### src/rtl/rggen_bus_arbiter.sv
// Round-robin arbiter that funnels HOSTS register-bus requesters onto one
// downstream bus, holding a registered copy of the winner's request per access.
module rggen_bus_arbiter #(
  parameter int unsigned ADDRESS_WIDTH = 8,
  parameter int unsigned BUS_WIDTH     = 32,
  parameter int unsigned HOSTS         = 2
) (
  input  logic                               i_clk,
  input  logic                               i_rst_n,
  input  logic [HOSTS-1:0]                   i_valid,
  input  logic [HOSTS*ADDRESS_WIDTH-1:0]     i_address,
  input  logic [HOSTS-1:0]                   i_write,
  input  logic [HOSTS*BUS_WIDTH-1:0]         i_write_data,
  input  logic [HOSTS*(BUS_WIDTH/8)-1:0]     i_strobe,
  output logic [HOSTS-1:0]                   o_ready,
  output logic [1:0]                         o_status,
  output logic [BUS_WIDTH-1:0]               o_read_data,
  output logic [HOSTS-1:0]                   o_grant,
  output logic                               o_bus_valid,
  output logic [ADDRESS_WIDTH-1:0]           o_bus_address,
  output logic                               o_bus_write,
  output logic [BUS_WIDTH-1:0]               o_bus_write_data,
  output logic [BUS_WIDTH/8-1:0]             o_bus_strobe,
  input  logic                               i_bus_ready,
  input  logic [1:0]                         i_bus_status,
  input  logic [BUS_WIDTH-1:0]               i_bus_read_data
);

  localparam int unsigned STRB_W = BUS_WIDTH / 8;
  localparam int unsigned IDX_W  = (HOSTS > 1) ? $clog2(HOSTS) : 1;

  typedef enum logic {
    IDLE,
    BUSY
  } state_e;

  state_e             state;
  logic [IDX_W-1:0]   ptr;
  logic [IDX_W-1:0]   winner;
  logic [IDX_W-1:0]   pick;
  logic [IDX_W-1:0]   cand;
  logic               found;
  logic               take;

  // Round-robin search: first valid host at or after ptr, wrapping at HOSTS.
  always_comb begin
    found = 1'b0;
    pick  = '0;
    cand  = '0;
    for (int i = 0; i < int'(HOSTS); i++) begin
      cand = IDX_W'((32'(ptr) + 32'(i)) % HOSTS);
      if (!found && i_valid[cand]) begin
        found = 1'b1;
        pick  = cand;
      end
    end
  end

  assign take = (state == IDLE) && found;

  always_ff @(posedge i_clk or negedge i_rst_n) begin
    if (!i_rst_n) begin
      state       <= IDLE;
      ptr         <= '0;
      o_bus_valid <= 1'b0;
      o_grant     <= '0;
    end else begin
      case (state)
        IDLE: begin
          if (found) begin
            state       <= BUSY;
            o_bus_valid <= 1'b1;
            o_grant     <= HOSTS'(1) << pick;
          end
        end
        BUSY: begin
          if (i_bus_ready) begin
            state       <= IDLE;
            o_bus_valid <= 1'b0;
            o_grant     <= '0;
            ptr         <= IDX_W'((32'(winner) + 32'd1) % HOSTS);
          end
        end
        default: begin
          state       <= IDLE;
          o_bus_valid <= 1'b0;
          o_grant     <= '0;
        end
      endcase
    end
  end

  // Request snapshot; only meaningful while the access is in flight, so no reset.
  always_ff @(posedge i_clk) begin
    if (take) begin
      winner           <= pick;
      o_bus_address    <= i_address[32'(pick)*ADDRESS_WIDTH +: ADDRESS_WIDTH];
      o_bus_write      <= i_write[pick];
      o_bus_write_data <= i_write_data[32'(pick)*BUS_WIDTH +: BUS_WIDTH];
      o_bus_strobe     <= i_strobe[32'(pick)*STRB_W +: STRB_W];
    end
  end

  // Completion is passed straight through to the granted host in the ready cycle.
  assign o_ready     = i_bus_ready ? o_grant : '0;
  assign o_status    = i_bus_status;
  assign o_read_data = i_bus_read_data;

endmodule

### config.mk
export PLATFORM = ihp-sg13g2
export DESIGN_NAME = rggen_bus_arbiter
export DESIGN_NICKNAME = d
export VERILOG_FILES = /design/src/rtl/rggen_bus_arbiter.sv
export SDC_FILE = /design/constraint.sdc
export NUM_CORES = 1
export LEC_CHECK = 0
export BUFFER_PORTS_ARGS = -buffer_cell sg13g2_buf_4
export CORE_MARGIN = 22
export CORE_UTILIZATION = 48
export DETAILED_ROUTE_END_ITERATION = 12
export GPL_ROUTABILITY_DRIVEN = 0
export PLACE_DENSITY = 0.85
export SYNTH_ARGS = -nofsm -noshare
export SYNTH_HDL_FRONTEND = slang
export SYNTH_SLANG_ARGS = --single-unit
### constraint.sdc
create_clock -name i_clk -period 2.12 [get_ports i_clk]
set_input_delay 0 -clock i_clk [delete_from_list [all_inputs] [get_ports i_clk]]
set_output_delay 0 -clock i_clk [all_outputs]
set_load 0.1 [all_outputs]
# --- Word level (Yosys, flattened, before mapping) ---
# Index checks and enable logic that the tools add are counted.
word_totals:
  reg_bits: 51
  output_inout_bits: 84
  elab_cells: 46
op_classes:
  add_sub_neg: 2
  n_lt_le_gt_ge: 3
  eq_ne: 2
  n_shift: 4
  muxes: 20
  bitwise: 1
  n_reduce_logical: 5
ops:
  columns: ["op", "count"]
  rows:
  - ["$shiftx A64 B7 Y32", 1]
  - ["$shiftx A16 B5 Y8", 1]
  - ["$mux W1", 14]
  - ["$shiftx A8 B4 Y4", 1]
  - ["$lt A1 B2 Y1 const B", 3]
  - ["$mux W2", 3]
  - ["$ne A2 B2 Y1 const B", 2]
  - ["$pmux W1 S2", 2]
  - ["$pmux W2 S2", 1]
  - ["$reduce_and A2 Y1", 2]
  - ["$add A1 B1 Y1 const B", 2]
  - ["$logic_and A1 B1 Y1", 2]
  - ["$shl A1 B1 Y2 const A", 1]
  - ["$logic_not A1 Y1", 1]
  - ["$not A1 Y1", 1]

# --- Logic depth before layout (Yosys ltp) ---
# Gate-level depths: netlist of the first run.
logic_depth:
  depth_word: 9
  depth_mapped: 6
  depth_no_buf: 3

# --- Worst setup path before layout of the first run ---
# OpenSTA, ideal clock, no wires.
synth_timing:
  path_kind: "flip-flop to output port"
  start: "reg o_grant[0]"
  end: "out o_ready[0]"
  arrival_time_ps: 896
  required_time_ps: 2120
  slack_ps: 1224
  path_stages_with_launch: 2
  path_cell_list: "dfrbpq_1 > and2_1"
synth_between:
  elab_chain_cells: 1
synth_rtl:
  columns: ["element", "line_no", "source"]
  rows:
  - ["from (decl)", "18", "output logic [HOSTS-1:0] o_grant,"]
  - ["from (signal assigned)", "73", "o_grant <= HOSTS'(1) << pick;"]
  - ["$mux W2", "105", "assign o_ready = i_bus_ready ? o_grant : '0;"]
  - ["to (decl)", "15", "output logic [HOSTS-1:0] o_ready,"]
# No other way between the ends.

# --- Worst setup path in the final report of the first run ---
layout_timing:
  start: "reg ptr"
  end: "reg o_bus_write_data[13]"
layout_between:
  elab_chain_cells: 7
layout_rtl:
  columns: ["element", "line_no", "source"]
  rows:
  - ["from (decl)", "38", "logic [IDX_W-1:0] ptr;"]
  - ["from (signal assigned)", "81", "ptr <= IDX_W'((32'(winner) + 32'd1) % HOSTS);"]
  - ["$mux W1 (not written as such) (2 in series)", "52", "if (!found && i_valid[cand]) begin"]
  - ["$mux W1", "52", null]
  - ["$logic_not A1 Y1", "52", null]
  - ["$logic_and A1 B1 Y1", "52", null]
  - ["$mux W1", "52", null]
  - ["$shiftx A64 B7 Y32 or $logic_and A1 B1 Y1 (tied branches)", "99, 59", null]
  - ["to (signal assigned)", "99", "o_bus_write_data <= i_write_data[32'(pick)*BUS_WIDTH +: BUS_WIDTH];"]
  - ["to (decl)", "22", "output logic [BUS_WIDTH-1:0] o_bus_write_data,"]
# Several ways; a longest one is shown, not always the timed one. The select of a mux whose other input is x is not followed.
# A chain may end at the register's enable or synchronous reset.

==> results.tsv, run 1 <==
metric	value	unit
outcome	finished, final reports clean	
crit_type	flop to flop	
min_delay_worst_endpoint	o_read_data[2]	
clkTransAtPathRegs	50	ps
via_per_inst	5.81	
ir_drop	7190	uV
grt_max_degree	9	
fin_area	8740	sq um
syn_inst	320	
dpl_cell_area	7060	sq um
min_path_cells	0	
finalSetupViolCount	0	
cts_hold_buf	93	
clk_latency	230	ps
routed_wl	18700	um
ctsResizeCount	0	
nets	719	
worst_r2r_path_depth	7	
fin_crit_sh	0.794	
die_area	21900	sq um
vias	3444	
drv_fanout	0	
final.min_clock_period	1680	ps
min-delay-start	i_bus_read_data[2]	
power	0.00391	W
ios	213	
finalHoldViolCount	0	
fp.dieW	148	um
antenna_cells	0	
ys_warn_count	1	
slew_violations	0	
reg2reg_slack	440	ps
grt_pass1_wl	27800	um
cp-end-kind	flop	
skew	3.36	ps
coreArea	10600	sq um
start_util	0.489	
holdCritPathClass	input pin to output port	
maxCapViolations	0	
drive_above_1_share	0.265	
wl_per_cell	31.5	um
cts-root-buf	buf_4	
tightest_slew	255	ps
rsz0062_at_grt	no	
syn2layout_area_growth	68.7	%
fin_tns_setup	0	ps
crit_arrival	1790	ps
syn_avg_cell_area	16.2	sq um
postCtsSetupRepairBufs	0	
muxShareOfSynthArea	0	
worstPathRequired	2230	ps
startpoint	ptr$_DFFE_PN0P_	
die_h	148	um
cts_buffers	9	
cp_max_fo	8	
cts_tree	done	
timing.fmax	0.594	GHz
synth_compound_area_frac	0.0911	
fill_cells	366	
grt_antenna_before_repair	0	
synth-simple-area-share	0.261	
grt_pass1_vias	3559	
dr.pass1.iters	4	
hpwl	12000	um
numClockSinks	51	
cts_max_path_buffers	2	
synth_comb_area_leader	simple AND/OR/NAND/NOR gates	
overflow	0	
power.density	448	nW/um^2
reg2reg_to	o_bus_write_data[13]$_DFFE_PP_	
synth_cell_types	18	
p_leak	217	nW
synth_xor_area_frac	0	
slew_headroom	0.898	
route.detailed.drc	0	
ys_ff_latch	51	
r2r-start	ptr$_DFFE_PN0P_	
netlist_area	5180	sq um
htree_levels	3	
yosysSeqAreaShare	0.482	
cp-start-kind	flop	
fin_util	0.826	
taps	0	
ant_nets	0	
num_rows	27	
track_usage	0.116	
drtIter0Drc	317	
portBuffers	144	
-- worst max-delay path, stage by stage (launching register included) --
cell	delay, ps
dfrbpq_1	210
nand2b_1	120
buf_1	170
buf_1	220
buf_1	230
nand3_1	150
nand3_1	80
dlygate4sd3_1	380
-- state kept, by name (all words and copies together) (netlist names) --
register / cells
winner: 1
o_bus_write: 1
ptr: 1
o_bus_valid: 1
o_grant: 2
state: 1
o_bus_write_data: 32
o_bus_address: 8
o_bus_strobe: 4
-- metal layers --
metal | routed length [um] | track usage | vias to the layer above
Metal5 | 5 | 0 | -
Metal4 | 1320 | 0.0105 | 4
Metal3 | 7490 | 0.160 | 187
Metal2 | 9840 | 0.316 | 1615
Metal1 | - | - | 1638
-- kinds of logic (layout without fill, tap and decap cells) --
logic type      count (synthesis)  after routing
compound gates                 52             52
simple gates                  149            149
flops                          51             51
other cells                     1             46
buf+inv                        67            295
-- synth_stat cells --
master	count	area [sq um]
buf_4	7	102
nand2_2	1	10.9
o21ai_1	51	463
nand2b_1	1	9.07
and2_1	2	18.1
tiehi	1	7.26
inv_1	2	10.9
buf_16	4	181
nor2_2	1	10.9
buf_1	36	261
nor3_1	1	9.07
a21oi_1	1	9.07
nor2b_2	2	25.4
buf_8	9	212
nand2_1	6	43.5
nand3_1	135	1220
dfrbpq_1	51	2500
buf_2	9	81.6
-- stage by stage --
| step | hold WS [ps] | worst slack, ps | std cells |
|---|---|---|---|
| 2_1_floorplan | 78.3 | 1220 | 365 |
| 3_3_place_gp | 0.398 | 991 | 486 |
| 3_5_place_dp | 0.398 | 913 | 486 |
| 4_1_cts | 0.398 | 535 | 593 |
| 5_1_grt | 0.633 | 354 | 593 |
| 6_report | 0.0817 | 437 | 593 |
-- worst max path at each step --
stage,endpoint,slack [ps],cells past startpoint
6_report,o_bus_write_data[13]$_DFFE_PP_,440,7
3_3_place_gp,o_bus_write_data[13]$_DFFE_PP_,990,6
5_1_grt,o_bus_write_data[13]$_DFFE_PP_,350,7
4_1_cts,o_bus_write_data[13]$_DFFE_PP_,540,7
2_1_floorplan,o_ready[0],1220,1
3_5_place_dp,o_bus_write_data[13]$_DFFE_PP_,910,6
-- power breakdown --
group          internal [W]  total [W]  switching [W]
combinational      0.000681    0.00182        0.00114
clock              0.000164   0.000390       0.000225
sequential          0.00160    0.00170       0.000105
total               0.00244    0.00391        0.00147
-- cells in the final DEF (no fill, tap or decap) --
cell / instances
nand2_1: 6
o21ai_1: 51
nor2b_2: 2
dlygate4sd3_1: 93
tiehi: 46
nor3_1: 1
dfrbpq_1: 51
inv_1: 7
and2_1: 2
buf_1: 42
nand2_2: 1
buf_4: 153
nor2_2: 1
nand3_1: 135
nand2b_1: 1
a21oi_1: 1
-- layout make-up --
cell class                 count  area (sq um)  share of cell area
clock buffer                   9           131              0.0150
tie                           46           334              0.0382
multi-input combinational    201          1820               0.209
clock inverter                 5          27.2             0.00311
sequential                    51          2500               0.286
timing repair buffer         279          3910               0.448
inverter                       2          10.9             0.00125
Power figures use the tool's default switching activity.
==> inputs of run 2 (changes only) <==
--- a/config.mk
+++ b/config.mk
@@ -7,10 +7,10 @@
 export LEC_CHECK = 0
 export BUFFER_PORTS_ARGS = -buffer_cell sg13g2_buf_4
 export CORE_MARGIN = 22
-export CORE_UTILIZATION = 48
+export CORE_UTILIZATION = 44
 export DETAILED_ROUTE_END_ITERATION = 12
 export GPL_ROUTABILITY_DRIVEN = 0
-export PLACE_DENSITY = 0.85
+export PLACE_DENSITY = 0.79
 export SYNTH_ARGS = -nofsm -noshare
 export SYNTH_HDL_FRONTEND = slang
 export SYNTH_SLANG_ARGS = --single-unit
==> constraint.sdc (replaced) <==
create_clock -name i_clk -period 1.6 [get_ports i_clk]
set_input_delay 0 -clock i_clk [delete_from_list [all_inputs] [get_ports i_clk]]
set_output_delay 0 -clock i_clk [all_outputs]
set_load 0.1 [all_outputs]
==> run 2 against run 1 <==
  * First-iteration DRC count fell by 58%
  * Routed wire length fell by 13%
  * Final cell count rose by 0.84%
  * Sequential share of layout area fell by 0.15 points
  * Utilization fell by 5.7 points
  * Worst setup slack got worse by 330 ps
  * Maximum frequency rose by 13%
  * Die area rose by 6.3%
  * Design area rose by 0.54%
  * Highest routed layer is now Metal4
==> results.tsv, run 2 (synthesized netlist as in run 1, its figures left out) <==
metric	value	unit	change
grt_pass1_vias	3439		-3.4%
fill_cells	459		+25%
grt_max_degree	9		unchanged
cts_tree	done		
grt_antenna_before_repair	0		unchanged
wl_per_cell	27.1	um	-14%
antenna_cells	0		unchanged
postCtsSetupRepairBufs	0		unchanged
worstPathRequired	1710	ps	-520 ps
worst_r2r_path_depth	6		-1
drt-metal2-wl	8360	um	-15%
holdCritPathClass	input pin to output port		
min_path_cells	0		unchanged
ios	213		unchanged
ant_nets	0		unchanged
slew_headroom	0.896		-0.00271
drtIter0Drc	133		-58%
route.detailed.drc	0		unchanged
min-delay-start	i_bus_read_data[24]		
largest_register_ffs	32		unchanged
skew	4.94	ps	+1.58 ps
startpoint	state$_DFF_PN0_		
vias	3196		-7.2%
start_util	0.453		-0.0364
rsz0062_at_grt	no		
fin_tns_setup	0	ps	unchanged
r2r-start	state$_DFF_PN0_		
regMostFlops	o_bus_write_data		
top_layer	Metal4		
finalHoldViolCount	0		unchanged
clk_latency	230	ps	about the same
routed_wl	16200	um	-13%
die_h	152	um	+3.1%
portBuffers	144		unchanged
nets	724		+0.70%
fin_crit_sh	0.933		+0.139
cts-root-buf	buf_4		
power.density	585	nW/um^2	+31%
taps	0		unchanged
ir_drop	6690	uV	-7.0%
regArea	2500	sq um	unchanged
drv_fanout	0		unchanged
numClockSinks	51		unchanged
finalSetupViolCount	0		unchanged
cts_buffers	9		unchanged
reg_top3	o_bus_write_data (32), o_bus_address (8), o_bus_strobe (4)		
num_rows	28		+3.7%
fp.dieW	152	um	+3.1%
layout_commonest_cell	buf_4		
drive_above_1_share	0.268		+0.00280
coreArea	11400	sq um	+8.0%
timing.fmax	0.670	GHz	+13%
maxCapViolations	0		unchanged
overflow	0		unchanged
crit_arrival	1610	ps	-180 ps
worst_hold_slack	0.0754	ps	-0.00624 ps
crit_type	flop to flop		
p_leak	262	nW	+21%
cp-start-kind	flop		
slew_violations	0		unchanged
grt_pass1_wl	24600	um	-11%
cts_max_path_buffers	2		unchanged
multi_input_area	1820	sq um	unchanged
final_cell_mix	153 x buf_4, 135 x nand3_1, 92 x dlygate4sd3_1		
ctsResizeCount	0		unchanged
wl_metal3	7260	um	-3.1%
cp-end-kind	flop		
track_usage	0.0948		-0.0215
syn2layout_area_growth	69.7	%	
final.min_clock_period	1490	ps	-190 ps
htree_levels	3		unchanged
routed-wl-metal4	559	um	-58%
dr.pass1.iters	4		unchanged
die_area	23300	sq um	+6.3%
hpwl	11800	um	-2.2%
via_per_inst	5.34		-8.0%
tightest_slew	262	ps	+6.80 ps
cp_max_fo	8		unchanged
outcome	finished, final reports clean		
clkTransAtPathRegs	50	ps	about the same
cts_hold_buf	92		-1.1%
-- run 2: cell types whose count changed in the layout (fill, tap and decap cells not counted) --
cell,before,now
buf_1,42,45
buf_2,0,2
buf_8,0,1
dlygate4sd3_1,93,92
-- run 2: final cells by class --
type / instances / share of cell area
clock buffer: 9 / 0.0149
timing repair buffer: 284 / 0.451
multi-input combinational: 201 / 0.208
clock inverter: 5 / 0.00310
tie: 46 / 0.0380
sequential: 51 / 0.284
inverter: 2 / 0.00124
-- run 2: worst paths after layout --
check | slack [ps] | to
max | 110 | o_bus_address[3]$_DFFE_PP_
min reg2reg | 290 | ptr$_DFFE_PN0P_
min in group asynchronous | 330 | o_bus_valid$_DFFE_PN0P_
max reg2reg | 110 | o_bus_address[3]$_DFFE_PP_
max in group asynchronous | 1240 | o_grant[1]$_DFFE_PN0P_
min | 0.08 | o_read_data[24]
-- run 2: through the flow --
step / instances / power (W) / utilization / worst slack (ps) / cell area (sq um)
floorplan: 365 / 0.00381 / - / 704 / 5500
global placement: 492 / 0.00421 / 0.623 / 567 / 7130
detailed placement: 492 / 0.00424 / 0.623 / 499 / 7130
CTS: 598 / 0.00512 / 0.769 / 122 / 8790
global route: 598 / 0.00532 / 0.769 / 3.92 / 8790
finish: 598 / 0.00514 / 0.769 / 107 / 8790
-- run 2: power breakdown --
part	switching, W	total [W]	internal, W
Combinational	0.00147	0.00238	0.000908
Clock	0.000287	0.000504	0.000217
Sequential	0.000133	0.00225	0.00212
-- run 2: metal layers --
metal | global-route usage | up-vias
Metal1 | - | 1647
Metal4 | 0.000786 | 0
Metal3 | 0.151 | 108
Metal5 | 0 | -
Metal2 | 0.237 | 1441
-- run 2: critical path, cell delays in order, from the launching register on --
cell and delay, ps:
dfrbpq_1 270, buf_1 170, buf_1 190, buf_1 210
o21ai_1 120, nand3_1 60, dlygate4sd3_1 360
==> inputs of run 3 (changes only) <==
--- a/config.mk
+++ b/config.mk
@@ -11,6 +11,7 @@
 export DETAILED_ROUTE_END_ITERATION = 12
 export GPL_ROUTABILITY_DRIVEN = 0
 export PLACE_DENSITY = 0.79
+export RECOVER_POWER = 50
 export SYNTH_ARGS = -nofsm -noshare
 export SYNTH_HDL_FRONTEND = slang
 export SYNTH_SLANG_ARGS = --single-unit
==> run 3 against run 2 <==
  * First-iteration DRC count increased by 8.3%
  * Utilization is 2.0 points lower
  * Design area decreased by 2.6%
  * Clock power is essentially flat
  * Flip-flop and latch count is the same
  * Maximum frequency decreased by 0.20%
  * Die area stayed put
  * Worst hold slack did not move
  * Non-clock buffer count did not move
  * Global-route usage is the same
  * Sequential share of layout area is 0.75 points higher
  * Critical path type unchanged
  * Critical endpoint unchanged
==> results.tsv, run 3 (synthesized netlist as in run 1, its figures left out) <==
metric	value	unit	change
drtIter0Drc	144		+8.3%
grt_antenna_before_repair	0		unchanged
r2r-start	state$_DFF_PN0_		
fin_crit_sh	0.935		+0.00185
ios	213		unchanged
worst_r2r_path_depth	6		unchanged
drive_above_1_share	0.216		-0.0518
taps	0		unchanged
drt-metal2-wl	8560	um	+2.5%
cp-start-kind	flop		
final_cell_mix	135 x nand3_1, 122 x buf_4, 92 x dlygate4sd3_1		
path_cells	buf_1, buf_1, buf_1, o21ai_1, nand3_1, dlygate4sd3_1		
finalHoldViolCount	0		unchanged
crit_type	flop to flop		
crit_family	buffers and inverters		
nets	724		unchanged
ir_drop	5780	uV	-14%
timing.fmax	0.668	GHz	-0.20%
dpl_cell_area	7130	sq um	unchanged
cts-root-buf	buf_4		
fin_tns_setup	0	ps	unchanged
ctsResizeCount	0		unchanged
reg2reg_slack	100	ps	about the same
clkTransAtPathRegs	50	ps	about the same
fp.dieW	152	um	unchanged
ant_nets	0		unchanged
maxCapViolations	0		unchanged
clk_latency	230	ps	about the same
power.density	584	nW/um^2	-0.17%
cts_max_path_buffers	2		unchanged
num_rows	28		unchanged
skew	4.74	ps	-0.197 ps
cts_buffers	9		unchanged
final.min_clock_period	1500	ps	+2.97 ps
reg_top3	o_bus_write_data (32), o_bus_address (8), o_bus_strobe (4)		
start_util	0.453		unchanged
grt_max_degree	9		unchanged
die_area	23300	sq um	unchanged
syn2layout_area_growth	65.3	%	
worstPathRequired	1710	ps	about the same
slew_violations	0		unchanged
cts_tree	done		
dp.cells	492		unchanged
p_leak	268	nW	+2.2%
reg2reg_to	o_bus_address[3]$_DFFE_PP_		
crit_arrival	1610	ps	about the same
regMostFlops	o_bus_write_data		
cp-end-kind	flop		
min-delay-start	i_bus_read_data[24]		
max_stage_delay	360	ps	about the same
grt_pass1_vias	3439		unchanged
hpwl	11800	um	unchanged
routed_wl	16300	um	+0.46%
numClockSinks	51		unchanged
layout_commonest_cell	nand3_1		
cp_max_fo	8		unchanged
largest_register_ffs	32		unchanged
final_cells	598		unchanged
min_delay_worst_endpoint	o_read_data[24]		
tightest_slew	456	ps	+195 ps
min_path_cells	0		unchanged
via_per_inst	5.36		+0.22%
portBuffers	144		unchanged
routed-wl-metal4	389	um	-30%
coreArea	11400	sq um	unchanged
vias	3203		+0.22%
crit_slowest_cell	dlygate4sd3_1		
wl_per_cell	27.2	um	+0.46%
htree_levels	3		unchanged
outcome	finished, final reports clean		
dr.pass1.iters	4		unchanged
crit_top_cell	buf_1		
route.detailed.drc	0		unchanged
overflow	0		unchanged
die_h	152	um	unchanged
rsz0062_at_grt	no		
holdCritPathClass	input pin to output port		
wl_metal3	7290	um	+0.40%
drv_fanout	0		unchanged
cp_num_buf_inv	4		unchanged
postCtsSetupRepairBufs	0		unchanged
grt_pass1_wl	24600	um	unchanged
track_usage	0.0948		unchanged
fin_area	8560	sq um	-2.6%
finalSetupViolCount	0		unchanged
slew_headroom	0.818		-0.0776
antenna_cells	0		unchanged
==> run 3: power breakdown <==
part / total, W / switching (W) / internal (W)
combinational: 0.00225 / 0.00147 / 0.000779
sequential: 0.00224 / 0.000125 / 0.00212
clock: 0.000504 / 0.000287 / 0.000217
total: 0.00500 / 0.00188 / 0.00311
==> run 3: worst max path at each step <==
stage	to	startpoint	slack, ps	cells past startpoint
after floorplan	o_ready[0]	o_grant[0]$_DFFE_PN0P_	700	1
after global placement	o_bus_write_data[17]$_DFFE_PP_	state$_DFF_PN0_	570	5
after detailed placement	o_bus_address[0]$_DFFE_PP_	state$_DFF_PN0_	500	5
after CTS	o_bus_address[0]$_DFFE_PP_	state$_DFF_PN0_	120	6
after global routing	o_bus_write_data[14]$_DFFE_PP_	state$_DFF_PN0_	4	6
final	o_bus_address[3]$_DFFE_PP_	state$_DFF_PN0_	100	6
==> run 3: metrics by stage <==
step                total power [W]  utilization  setup WS (ps)  hold slack, ps
detailed placement          0.00424        0.623            499           0.398
global placement            0.00421        0.623            567           0.398
CTS                         0.00512        0.769            122           0.398
finish                      0.00500        0.749            104          0.0754
floorplan                   0.00381            -            704            78.3
global route                0.00518        0.749           3.92           0.691
==> run 3: timing repair <==
item	4_1_cts	5_1_grt
hold buffers	92	0
setup endpoints to repair	0	0
hold endpoints to repair	51	0
==> run 3: final cells by class <==
class / instances / area (sq um)
clock inverter: 5 / 27.2
timing repair buffer: 284 / 3740
clock buffer: 9 / 131
tie: 46 / 334
inverter: 2 / 10.9
multi-input combinational: 201 / 1820
fill: 485 / 2870
sequential: 51 / 2500
==> run 3: routing by layer <==
metal	part of all wire	vias up	global-route usage
Metal1	-	1645	-
Metal2	0.53	1464	0.237
Metal3	0.45	92	0.151
Metal4	0.024	2	0.000786
Metal5	0.00043	-	0
